<file path="src/rtl/dmem_port_arbiter.sv">
// dmem_port_arbiter
//   Shares one single-port synchronous data memory between the processor
//   load/store path and a debug/loader port. At most one requester is granted
//   per cycle (combinationally), the memory port is driven from the winner,
//   the processor is stalled when it loses, and read data is returned to the
//   owning port one cycle after the grant.
//   The CPU wins contests by default; once the debug port has been denied
//   STARVE_LIMIT contested cycles it wins the next contest.
//
// Ports
//   clk, reset                         clock, async active-high reset
//   cpu_req/we/addr/wdata              processor access request
//   cpu_stall                          cpu_req && !cpu granted
//   cpu_rdata/cpu_rvalid               processor load return
//   dbg_req/we/addr/wdata              debug port access request
//   dbg_gnt                            debug access accepted this cycle
//   dbg_rdata/dbg_rvalid               debug read return
//   mem_en/we/addr/wdata               memory port drive
//   mem_rdata                          memory read data (cycle after read)
module dmem_port_arbiter #(
  parameter int unsigned DBITS        = 32,
  parameter int unsigned STARVE_LIMIT = 4,
  parameter int unsigned CNT_BITS     = 4
) (
  input  logic             clk,
  input  logic             reset,
  input  logic             cpu_req,
  input  logic             cpu_we,
  input  logic [DBITS-1:0] cpu_addr,
  input  logic [DBITS-1:0] cpu_wdata,
  output logic             cpu_stall,
  output logic [DBITS-1:0] cpu_rdata,
  output logic             cpu_rvalid,
  input  logic             dbg_req,
  input  logic             dbg_we,
  input  logic [DBITS-1:0] dbg_addr,
  input  logic [DBITS-1:0] dbg_wdata,
  output logic             dbg_gnt,
  output logic [DBITS-1:0] dbg_rdata,
  output logic             dbg_rvalid,
  output logic             mem_en,
  output logic             mem_we,
  output logic [DBITS-1:0] mem_addr,
  output logic [DBITS-1:0] mem_wdata,
  input  logic [DBITS-1:0] mem_rdata
);

  typedef enum logic [1:0] {
    RD_NONE,
    RD_CPU,
    RD_DBG
  } rd_owner_t;

  rd_owner_t           rd_owner;
  logic [CNT_BITS-1:0] starve_cnt;
  logic                cpu_gnt;
  logic                dbg_priority;

  // Grant and memory-port mux. Nothing is granted while reset is high.
  always_comb begin
    dbg_priority = (starve_cnt == CNT_BITS'(STARVE_LIMIT));
    cpu_gnt      = 1'b0;
    dbg_gnt      = 1'b0;
    if (!reset) begin
      if (dbg_req && (!cpu_req || dbg_priority))
        dbg_gnt = 1'b1;
      else if (cpu_req)
        cpu_gnt = 1'b1;
    end

    mem_en    = cpu_gnt | dbg_gnt;
    mem_we    = 1'b0;
    mem_addr  = '0;
    mem_wdata = '0;
    if (dbg_gnt) begin
      mem_we    = dbg_we;
      mem_addr  = dbg_addr;
      mem_wdata = dbg_wdata;
    end else if (cpu_gnt) begin
      mem_we    = cpu_we;
      mem_addr  = cpu_addr;
      mem_wdata = cpu_wdata;
    end
  end

  assign cpu_stall = cpu_req & ~cpu_gnt;

  // Starvation counter and read-return owner. The owner register alone marks
  // a pending read, so a new grant can issue while the previous read returns.
  always_ff @(posedge clk or posedge reset) begin
    if (reset) begin
      starve_cnt <= '0;
      rd_owner   <= RD_NONE;
    end else begin
      if (dbg_gnt)
        starve_cnt <= '0;
      else if (dbg_req && cpu_req && !dbg_priority)
        starve_cnt <= starve_cnt + 1'b1;

      if (cpu_gnt && !cpu_we)
        rd_owner <= RD_CPU;
      else if (dbg_gnt && !dbg_we)
        rd_owner <= RD_DBG;
      else
        rd_owner <= RD_NONE;
    end
  end

  // Read data is steered to the owner; the other port sees zeros.
  always_comb begin
    cpu_rvalid = (rd_owner == RD_CPU);
    dbg_rvalid = (rd_owner == RD_DBG);
    cpu_rdata  = cpu_rvalid ? mem_rdata : '0;
    dbg_rdata  = dbg_rvalid ? mem_rdata : '0;
  end

endmodule

</file>
<file path="config.mk">
export PLATFORM = ihp-sg13g2
export DESIGN_NAME = dmem_port_arbiter
export DESIGN_NICKNAME = d
export VERILOG_FILES = /design/src/rtl/dmem_port_arbiter.sv
export SDC_FILE = /design/constraint.sdc
export NUM_CORES = 1
export LEC_CHECK = 0
export BUFFER_PORTS_ARGS = -buffer_cell sg13g2_buf_2
export CELL_PAD_IN_SITES_DETAIL_PLACEMENT = 1
export CELL_PAD_IN_SITES_GLOBAL_PLACEMENT = 2
export CORE_MARGIN = 30
export CORE_UTILIZATION = 16
export DETAILED_ROUTE_END_ITERATION = 10
export PLACE_DENSITY = 0.95
export RECOVER_POWER = 50
export SLEW_MARGIN = 0
export SYNTH_ARGS = -nofsm -noshare
export SYNTH_HDL_FRONTEND = slang
export SYNTH_SLANG_ARGS = --single-unit
</file>
<file path="constraint.sdc">
create_clock -name clk -period 1.4 [get_ports clk]
set_input_delay 0.21 -clock clk [delete_from_list [all_inputs] [get_ports clk]]
set_output_delay 0.21 -clock clk [all_outputs]
set_load 0.005 [all_outputs]
</file>
# Word-level counts from Yosys, hierarchy flattened

Cells that the tools add are included.

Register bits after elaboration: 6
Input port bits: 166
Output and inout bits: 134
Logic and storage cells: 37

$add $sub $neg: 1
Eq/ne operators: 3
Multiplexer cells: 17
Bitwise gates (word level): 3
Reduce and logical (&&, ||, !) cells: 11

Operators with widths:

| operator                                                         | count |
|---|---|
| 32-bit 2-to-1 mux                                                | 6 |
| 4-bit 2-to-1 mux                                                 | 2 |
| 1-bit 2-to-1 mux                                                 | 7 |
| 1-bit logical AND                                                | 5 |
| 4-bit by 1-bit adder with 4-bit output (second input constant)   | 1 |
| 4-bit by 3-bit == test with 1-bit output (second input constant) | 1 |
| 1-bit zero test                                                  | 4 |
| 2-bit 2-to-1 mux                                                 | 2 |
| 2-bit by 1-bit == test with 1-bit output (second input constant) | 1 |
| 2-bit == test (second input constant)                            | 1 |
| 2-bit nonzero test                                               | 1 |
| 1-bit AND                                                        | 1 |
| 1-bit logical OR                                                 | 1 |
| 1-bit NOT                                                        | 1 |
| 1-bit bitwise OR                                                 | 1 |

# Longest topological paths before layout

Gate-level depths: netlist of the first run.

Word-level depth: 8
Depth in mapped cells: 8
Gate-level depth less buffers: 4

# Worst setup path after synthesis of the first run

No wires, ideal clock.

Kind: input port to output port
Start point: input port dbg_req
End point: output port mem_wdata[17]
Data arrival time: 814 ps
Required time: 1190 ps
Setup slack: 376 ps
Stages: 8
Buffers on the path: 4
Cell sequence: buf_8 > nor2b_2 > nand3_1 > buf_2 > buf_8 > buf_8 > nand3_1 > a21oi_1

Longest elaborated chain between the ends: 5
Elaborated cells on any way between the ends: 7
Classes of those cells: mux: 6; reduce/logical: 1

RTL lines:

| what                | RTL line | source |
|---|---|---|
| start: declaration  | 34       | `input logic dbg_req,` |
| 1-bit logical AND * | 65       | `if (dbg_req && (!cpu_req \|\| dbg_priority))` |
| 1-bit 2-to-1 mux    | 65       |  |
| 1-bit 2-to-1 mux    | 64       | `if (!reset) begin` |
| 32-bit 2-to-1 mux   | 79       | `end else if (cpu_gnt) begin` |
| 32-bit 2-to-1 mux * | 75       | `if (dbg_gnt) begin` |
| end: declaration    | 44       | `output logic [DBITS-1:0] mem_wdata,` |

Mark *: on every way between the ends. The rest lies on a longest branch, timed or not.

# Final worst setup path of the first run

Start point: register starve_cnt[2]
End point: output port mem_addr[1]

Longest elaborated chain between the ends: 7
Elaborated cells on any way between the ends: 9
Classes of those cells: eq/ne: 1; mux: 6; reduce/logical: 2

RTL lines:

| what                                       | RTL line | source |
|---|---|---|
| start: declaration                         | 55       | `logic [CNT_BITS-1:0] starve_cnt;` |
| start signal: assignment                   | 98       | `starve_cnt <= starve_cnt + 1'b1;` |
| 4-bit by 3-bit == test with 1-bit output * | 61       | `dbg_priority = (starve_cnt == CNT_BITS'(STARVE_LIMIT));` |
| 1-bit logical OR *                         | 65       |  |
| 1-bit logical AND *                        | 65       |  |
| 1-bit 2-to-1 mux                           | 65       |  |
| 1-bit 2-to-1 mux                           | 64       |  |
| 32-bit 2-to-1 mux                          | 79       |  |
| 32-bit 2-to-1 mux *                        | 75       |  |
| end: declaration                           | 43       | `output logic [DBITS-1:0] mem_addr,` |

Marked as above.

==> results of run 1 <==
[logic make-up after synthesis]
logic type      synth area share, %
buf+inv                        15.2
mux                           0.524
flops                          8.48
compound gates                 20.6
simple gates                   55.2
[per-layer routing]
| metal | vias to the layer above | wire (µm) | global-route usage [%] | part of all wire, % |
|---|---|---|---|---|
| Metal1 | 1872 | - | - | - |
| Metal2 | 1620 | 12100 | 16.7 | 50 |
| Metal3 | 45 | 11500 | 11.7 | 48 |
| Metal4 | 0 | 417 | 0 | 1.7 |
| Metal5 | - | 0 | 0 | 0 |
[final cells by class]
cell class                 count  area [µm²]  share of cell area [%]
multi-input combinational    289        2650                    41.7
sequential                     6         294                    4.62
clock buffer                   3        70.8                    1.11
timing repair buffer         371        3310                    52.0
inverter                       6        34.5                   0.542
[through the flow]
stage	TNS [ns]	total power [µW]	area (µm²)	std cells	setup WS, ns
floorplan	0	822	3470	349	0.376
global placement	0	1270	6260	671	0.122
detailed placement	0	1280	6260	671	0.0515
CTS	0	1490	6330	674	0.0150
global route	-0.00542	1610	6360	675	-0.00542
finish	0	1500	6360	675	0.0667
[power by group through the flow]
stage,clock network (µW),registers [µW],logic (µW)
finish,211,328,959
global placement,0,328,938
global route,222,331,1060
CTS,214,328,953
detailed placement,0,330,949
floorplan,0,336,486
[layout by cell type, fill, tap and decap left out, drive strengths merged]
master / count
a21oi: 68
a22oi: 2
nor3: 2
mux2: 1
and2: 64
buf: 374
nor2b: 4
nor2: 2
o21ai: 4
inv: 6
dfrbpq: 6
nand2: 4
nand2b: 2
a21o: 3
nand4: 1
nand3: 132
[sequential cells by signal, indices dropped and copies added (netlist names)]
name,flops
starve_cnt,4
rd_owner,2
[repair_timing]
item                                    CTS  global route
gates resized for setup                   0            10
endpoints found under the setup margin    0            42
setup buffers                             0             1
[worst min-delay path by stage]
stage	cells after the start	start	end
6_report	2	cpu_we	rd_owner[0]$_DFF_PP0_
5_1_grt	2	cpu_we	rd_owner[0]$_DFF_PP0_
4_1_cts	2	cpu_we	rd_owner[0]$_DFF_PP0_
3_5_place_dp	2	cpu_we	rd_owner[0]$_DFF_PP0_
3_3_place_gp	2	starve_cnt[3]$_DFFE_PP0P_	starve_cnt[3]$_DFFE_PP0P_
2_1_floorplan	1	cpu_we	rd_owner[0]$_DFF_PP0_
==> impl_results.md, run 1 <==
- Synth warn: 1
- WHS: 0.222 ns
- Yosys top cell area share: 34.6%
- Setup Viol. Count Final: 0
- CP bufs+invs: 3
- Total GRT Usage: 6.97%
- Reg2reg end: starve_cnt[2]$_DFFE_PP0P_
- Ys flop type: dfrbpq_1
- Initial antenna violation count: 0
- Hold/Removal Path Class: in -> reg
- Synthesized cell area: 3470 µm²
- Worst Setup EP: mem_addr[1]
- Routed Antenna Nets: 0
- Cell breakdown of the critical path: nor2b_1, a21o_2, buf_8, buf_1, nand3_1, a21oi_1, buf_2
- Clock Skew: 0.00145 ns
- Syn nets: 515
- Gr ovfl total: 0
- CP max-delay cell: dfrbpq_1
- Worst skew pair latency: 0.12 ns
- Max-fanout violation count: 0
- FP Rows: 38
- Worst-path fanout max: 8
- CTS tree: done
- Via density: 5.24
- Core area: 21,100 µm²
- Horiz. Die Dim: 207 µm
- Worst-margin pin slew: 0.215 ns
- Final core utilization: 30.1%
- Die ar.: 42,900 µm²
- Area grow syn2layout: 83.5%
- Most common cell in the netlist: nand3_1
- Seq pwr share: 21.9%
- Post-Syn Area per Cell: 9.93 µm²
- Top post-synthesis cells by area: nand3_1 (35%), a21oi_1 (18%), and2_1 (17%), dfrbpq_1 (8.5%), buf_1 (5.9%)
- R2R depth: 5
- Max VDD drop: 3.64 mV
- Synth unique cells: 23
- Via count: 3,537
- Port bufs: 299
- Internal power: 929 µW
- HPWL after detailed placement: 21.8 mm
- Synth Register Bits: 6
- Drt total wl: 24.0 mm
- Slew Viols, Final: 0
- CTS buffer count: 3
- Fmax: 0.750 GHz
- CTS Buffer Depth: 2
- CTS sink cnt: 6
- DRT iter0 DRCs: 258
- First-pass DRT Iterations: 6
- Detailed-route DRC error count: 0
- Fillcell total: 1,788
- Data arrival time of the worst path: 1.12 ns
- Routability cong.: 0.624
- Die H: 207 µm
- Critical Path Source Type: flop
- Fin. Hold Viols: 0
- Sw power: 568 µW
- Crit path launch: starve_cnt[2]$_DFFE_PP0P_
- IO Count: 300
- Crit. path cell count: 7
- Top post-synthesis cells by count: nand3_1 (132), a21oi_1 (68), and2_1 (64), buf_1 (28), buf_2 (12)
- Outcome: finished clean
- Final period utilization: 95.2%
- FF-to-FF Start: starve_cnt[2]$_DFFE_PP0P_
- Register area share after synthesis: 8.48%
- Period minus WS final: 1.33 ns
- Slew headroom: 91.4%
- Largest stage delay on the critical path: 0.20 ns
- Critical Path RT: 1.19 ns
- Sw frac: 37.9%
- First-pass GRT wire length: 32.0 mm
- Dominant cell type by area after synthesis: nand3_1
- Clock power share: 14.1%
- LEAKAGE: 0.879 µW
- Worst path top cell family by delay: buffers and inverters
- Synth Instances: 349
- Power Dens Cells: 236 nW/µm²
- Largest net degree at the start of global routing: 9
- Max_cap viols: 0
- Share of cells above drive strength 1: 48.3%
- Drt wl/cell: 35.5 µm
- Unrepaired setup endpoints after global routing: yes
- H-tree levels: 1
- # diodes: 0
- Critical path class: reg -> out
- Final nets: 843
- CP Capture Type: primary output
- CTS Hold Bufs: 0
- Initial Util: 16.4%
- R2R setup slack: 0.48 ns
- Logic gate share of total power: 64.0%
- Vias in the first global route: 3,682
- Worst-path clk slew: 0.02 ns
- CTS root buffer: buf_8
- Tap Count: 0
Note: power is estimated with default switching activity, not from simulation.
==> run 2: changes to the inputs <==
ABC_AREA = 1   (was unset)
CORE_UTILIZATION = 14   (was 16)
==> impl_results.md, run 2 <==
- First-pass GRT wire length: 30.2 mm
- Wl on Metal2: 12.0 mm
- Worst-path fanout max: 8
- CP Capture Type: primary output
- Power Dens Cells: 227 nW/µm²
- Synth Instances: 370
- Yosys top cell area share: 32.9%
- Commonest non-fill, non-tap cell in the layout: buf_2
- IO Count: 300
- Initial antenna violation count: 0
- Largest regs: starve_cnt x4, rd_owner x2
- DP Worst Slack: 0.0300 ns
- Fin Setup TNS: 0 ns
- H-tree levels: 1
- Vias in the first global route: 3,386
- Worst path top cell family by delay: buffers and inverters
- WHS: 0.230 ns
- Power Total: 1390 µW
- CTS tree: done
- Horiz. Die Dim: 210 µm
- Final nets: 864
- Register area share after synthesis: 9.38%
- Critical Path Source Type: flop
- Max_cap viols: 0
- CP bufs+invs: 5
- Hold/Removal Path Class: in -> reg
- Most frequent cells in the layout: buf_2 (312), nand2_1 (141), nand3_1 (72), nor2_1 (71), inv_1 (38)
- CTS buffer count: 3
- DRT iter0 DRCs: 133
- Synth Register Bits: 6
- Synth warn: 1
- Final worst setup slack: 0.0921 ns
- Data arrival time of the worst path: 1.10 ns
- Cell breakdown of the critical path: inv_2, nor2_2, nor2_1, nor3_2, buf_2, buf_8, buf_4, nand2_1, nand2_1, buf_2
- Syn nets: 536
- Largest stage delay on the critical path: 0.19 ns
- Detailed-route DRC error count: 0
- Hold path depth: 2
- Post-Syn Area per Cell: 8.47 µm²
- Area grow syn2layout: 95.3%
- Worst skew pair latency: 0.12 ns
- Outcome: finished clean
- Synthesized cell area: 3140 µm²
- Setup Viol. Count Final: 0
- Routed Antenna Nets: 0
- Drt total wl: 22.4 mm
- CP max-delay cell: dfrbpq_2
- Top post-synthesis cells by area: nand2_1 (33%), nand3_1 (21%), nor2_1 (16%), dfrbpq_1 (9.4%), inv_1 (6.6%)
- Critical Path RT: 1.19 ns
- Slew Viols, Final: 0
- Total GRT Usage: 6.41%
- Top post-synthesis cells by count: nand2_1 (142), nand3_1 (72), nor2_1 (71), inv_1 (38), buf_1 (11)
- Worst-path clk slew: 0.02 ns
- Max reg flops: 4
- Critical path class: reg -> out
- Core area: 22,000 µm²
- Top reg by flops: starve_cnt
- Port bufs: 299
- Drt wl/cell: 32.2 µm
- Uppermost routed layer: Metal4
- Largest net degree at the start of global routing: 9
- First-pass DRT Iterations: 6
- Max VDD drop: 9.19 mV
- CTS Buffer Depth: 2
- Ys flop type: dfrbpq_1
- R2R depth: 8
- Final period utilization: 93.4%
- R2R setup slack: 0.37 ns
- Final core utilization: 27.8%
- Unrepaired setup endpoints after global routing: yes
- Synth unique cells: 18
- Max-fanout violation count: 0
- Most common cell in the netlist: nand2_1
- Gr ovfl total: 0
- # diodes: 0
- Slew headroom: 90.7%
- Fmax: 0.765 GHz
- Share of cells above drive strength 1: 47.7%
- Initial Util: 14.2%
- Clock Skew: 0.000495 ns
- CTS sink cnt: 6
- FF-to-FF Start: starve_cnt[2]$_DFFE_PP0P_
- Worst Min Path Start: dbg_we
- Via density: 4.71
- Die H: 210 µm
- Via count: 3,277
- Die ar.: 44,000 µm²
- HPWL after detailed placement: 20.7 mm
- FP Rows: 39
- LEAKAGE: 0.947 µW
- Reg2reg end: rd_owner[1]$_DFF_PP0_
- Hold EP: rd_owner[1]$_DFF_PP0_
- Worst-margin pin slew: 0.233 ns
- Tap Count: 0
- Period minus WS final: 1.31 ns
- Routability cong.: 0.631
- Fin. Hold Viols: 0
- CTS root buffer: buf_8
- Metal3 routed WL: 10.3 mm
- Dominant cell type by area after synthesis: nand2_1
- Metal4 WL post-DR: 147 µm
[run 2: area by class of cell]
cell class / instances / area, µm²
Clock buffer: 3 / 70.8
Fill cell: 1874 / 15900
Inverter: 40 / 225
Multi-Input combinational cell: 296 / 2330
Sequential cell: 6 / 296
Timing Repair Buffer: 351 / 3200
[run 2: how the worst max path moves through the flow]
stage                                          from             to  slack, ns  cells past startpoint
final                     starve_cnt[2]$_DFFE_PP0P_  mem_wdata[25]       0.09                     10
after global routing      starve_cnt[2]$_DFFE_PP0P_         mem_we      -0.02                      9
after CTS                 starve_cnt[2]$_DFFE_PP0P_    mem_addr[8]      0.009                      9
after detailed placement                      reset    mem_addr[8]       0.03                      9
after global placement                        reset   mem_addr[11]       0.05                      9
after floorplan                               reset   mem_addr[10]       0.41                      8
[run 2: per-stage QoR]
stage          cell area (µm²)  std cells
5_1_grt                   6120        696
3_5_place_dp              5970        692
6_report                  6120        696
2_1_floorplan             3140        370
4_1_cts                   6040        695
3_3_place_gp              5970        692
[run 2: cells by family after synthesis]
logic type	synth area share, %
AOI/OAI and AO/OA	0.289
buffers and inverters	16.4
DFF	9.38
xor gates and xnor gates	0.926
and+or+nand+nor	73.0
[run 2: where the power goes]
group	switching, µW	total [µW]	internal [µW]
Clock	45.4	203	157
Combinational	434	855	421
Sequential	30.3	333	302
Total	509	1390	880
[run 2: timing repair]
item                                    in CTS  in global routing
hold buffers                                 0                  0
endpoints found under the setup margin       1                 60
resized for setup                            1                 22
pin swaps                                    0                  1
setup buffers                                0                  1
[run 2: routing by layer]
metal,vias up,GRT usage (%)
Metal1,1776,-
Metal5,-,0
Metal4,0,0
Metal2,1479,15.3
Metal3,22,10.8
==> run 3: changes to the inputs <==
CELL_PAD_IN_SITES_DETAIL_PLACEMENT = 0   (was 1)
==> impl_results.md, run 3 (same netlist as run 2, synthesis figures left out) <==
- Final worst setup slack: 0.106 ns
- FF-to-FF Start: starve_cnt[1]$_DFFE_PP0P_
- Initial antenna violation count: 0
- Critical path class: in -> out
- Most frequent cells in the layout: buf_2 (258), nand2_1 (142), buf_1 (86), nand3_1 (72), nor2_1 (71)
- Wl on Metal2: 10.8 mm
- Clock power share: 15.2%
- Hold/Removal Path Class: in -> reg
- DRT iter0 DRCs: 85
- Hold EP: rd_owner[1]$_DFF_PP0_
- # diodes: 0
- CTS Buffer Depth: 2
- Largest net degree at the start of global routing: 9
- CTS tree: done
- Detailed-route DRC error count: 0
- Reg2reg end: rd_owner[1]$_DFF_PP0_
- Most used cell, CP: buf_2
- R2R setup slack: 0.38 ns
- Unrepaired setup endpoints after global routing: yes
- Hold path depth: 2
- DP Worst Slack: 0.0369 ns
- Routability cong.: 0.631
- Total GRT Usage: 5.88%
- Max-fanout violation count: 0
- CTS root buffer: buf_8
- Power Dens Cells: 226 nW/µm²
- First-pass DRT Iterations: 4
- Max reg flops: 4
- Die H: 210 µm
- Setup Viol. Count Final: 0
- CTS buffer count: 3
- Cell breakdown of the critical path: buf_2, inv_4, nand2_2, nor3_2, buf_2, buf_1, nand2_1, nand2_1, buf_2
- Area grow syn2layout: 91.4%
- Fmax: 0.773 GHz
- Share of cells above drive strength 1: 39.7%
- Max_cap viols: 0
- Outcome: finished clean
- Internal power: 860 µW
- Top reg by flops: starve_cnt
- Tap Count: 0
- Routing usage on Metal3: 10.1%
- CP Capture Type: primary output
- Slew headroom: 91.1%
- FP Rows: 39
- Metal4 WL post-DR: 253 µm
- Power Total: 1360 µW
- Vias in the first global route: 3,212
- Largest regs: starve_cnt x4, rd_owner x2
- Worst-path fanout max: 8
- Die ar.: 44,000 µm²
- Final period utilization: 92.4%
- Commonest non-fill, non-tap cell in the layout: buf_2
- Critical Path RT: 1.19 ns
- Metal2 Usage GRT: 13.8%
- Fin. Hold Viols: 0
- Drt wl/cell: 29.6 µm
- Via density: 4.61
- Placed Area: 5970 µm²
- Routed Antenna Nets: 0
- Drt total wl: 20.6 mm
- WHS: 0.233 ns
- Worst-margin pin slew: 0.223 ns
- Worst skew pair latency: 0.12 ns
- First-pass GRT wire length: 27.4 mm
- HPWL after detailed placement: 19.0 mm
- Initial Util: 14.2%
- Clock Skew: 0.000172 ns
- Seq pwr share: 24.3%
- Largest stage delay on the critical path: 0.15 ns
- Metal3 routed WL: 9.52 mm
- Final instance area: 6000 µm²
- Period minus WS final: 1.29 ns
- LEAKAGE: 1.01 µW
- Core area: 22,000 µm²
- Horiz. Die Dim: 210 µm
- R2R depth: 7
- CP max-delay cell: nor3_2
- Port bufs: 299
- Critical Path Source Type: input port
- Worst-path clk slew: 0.02 ns
- Fillcell total: 1,702
- Gr ovfl total: 0
- Final nets: 864
- Data arrival time of the worst path: 1.08 ns
- Via count: 3,211
- CTS sink cnt: 6
- H-tree levels: 1
- Global routing's busiest layer: Metal2
- Worst Min Path Start: dbg_we
- Slew Viols, Final: 0
- Max VDD drop: 4.61 mV
- IO Count: 300
- Sw power: 496 µW
- Sw frac: 36.6%
- GR Util Metal4: 0%
- Logic gate share of total power: 60.5%
[run 3: cell types whose count changed in the layout (fill, tap and decap cells not counted)]
cell,previous run,this run
buf_2,312,258
buf_1,32,86
buf_4,3,5
nand2_1,141,142
nand2_2,3,2
dfrbpq_1,5,6
buf_8,7,5
dfrbpq_2,1,0
[run 3: critical path, delay by kind of cell]
kind          cells  cell delay [ns]
buf+inv           5             0.51
simple gates      4             0.37
[run 3: per-layer routing]
metal   share of wire, %  vias up
Metal1                 -     1777
Metal2                53     1402
Metal3                46       32
Metal4               1.2        0
Metal5                 0        -
[run 3: what timing repair did]
item | in CTS | in global routing
gates resized for setup | 0 | 17
endpoints found under the setup margin | 0 | 55
hold buffers | 0 | 0
setup buffers | 0 | 1
[run 3: final cells by class]
cell class | instances | area [µm²] | area share (%)
multi-input cells | 296 | 2330 | 38.8
flip-flops and latches | 6 | 294 | 4.90
repair buffers | 351 | 3080 | 51.4
clock buffers | 3 | 70.8 | 1.18
inverters | 40 | 225 | 3.75
[run 3: how the worst max path moves through the flow]
stage                               to  slack, ns                      start  cells after the start
after floorplan           mem_addr[10]       0.41                      reset                      8
after detailed placement   mem_addr[8]       0.04                      reset                      9
after global routing       mem_addr[4]      -0.01  starve_cnt[2]$_DFFE_PP0P_                      9
final                           mem_we       0.11                      reset                      9
after global placement    mem_addr[11]       0.05                      reset                      9
after CTS                  mem_addr[8]       0.03                      reset                      9
[run 3: power groups by stage]
stage / clock network, µW / logic [µW] / registers, µW
after floorplan: 0 / 366 / 324
after global placement: 0 / 818 / 334
after detailed placement: 0 / 814 / 333
after CTS: 208 / 816 / 331
after global routing: 216 / 908 / 337
final: 206 / 821 / 330
[run 3: per-stage QoR]
| stage | utilization [%] | TNS [ns] | std cells |
|---|---|---|---|
| floorplan | - | 0 | 370 |
| CTS | 27.4 | 0 | 695 |
| global route | 27.3 | -0.0567 | 696 |
| finish | 27.3 | 0 | 696 |
| detailed placement | 27.1 | 0 | 692 |
| global placement | 27.1 | 0 | 692 |
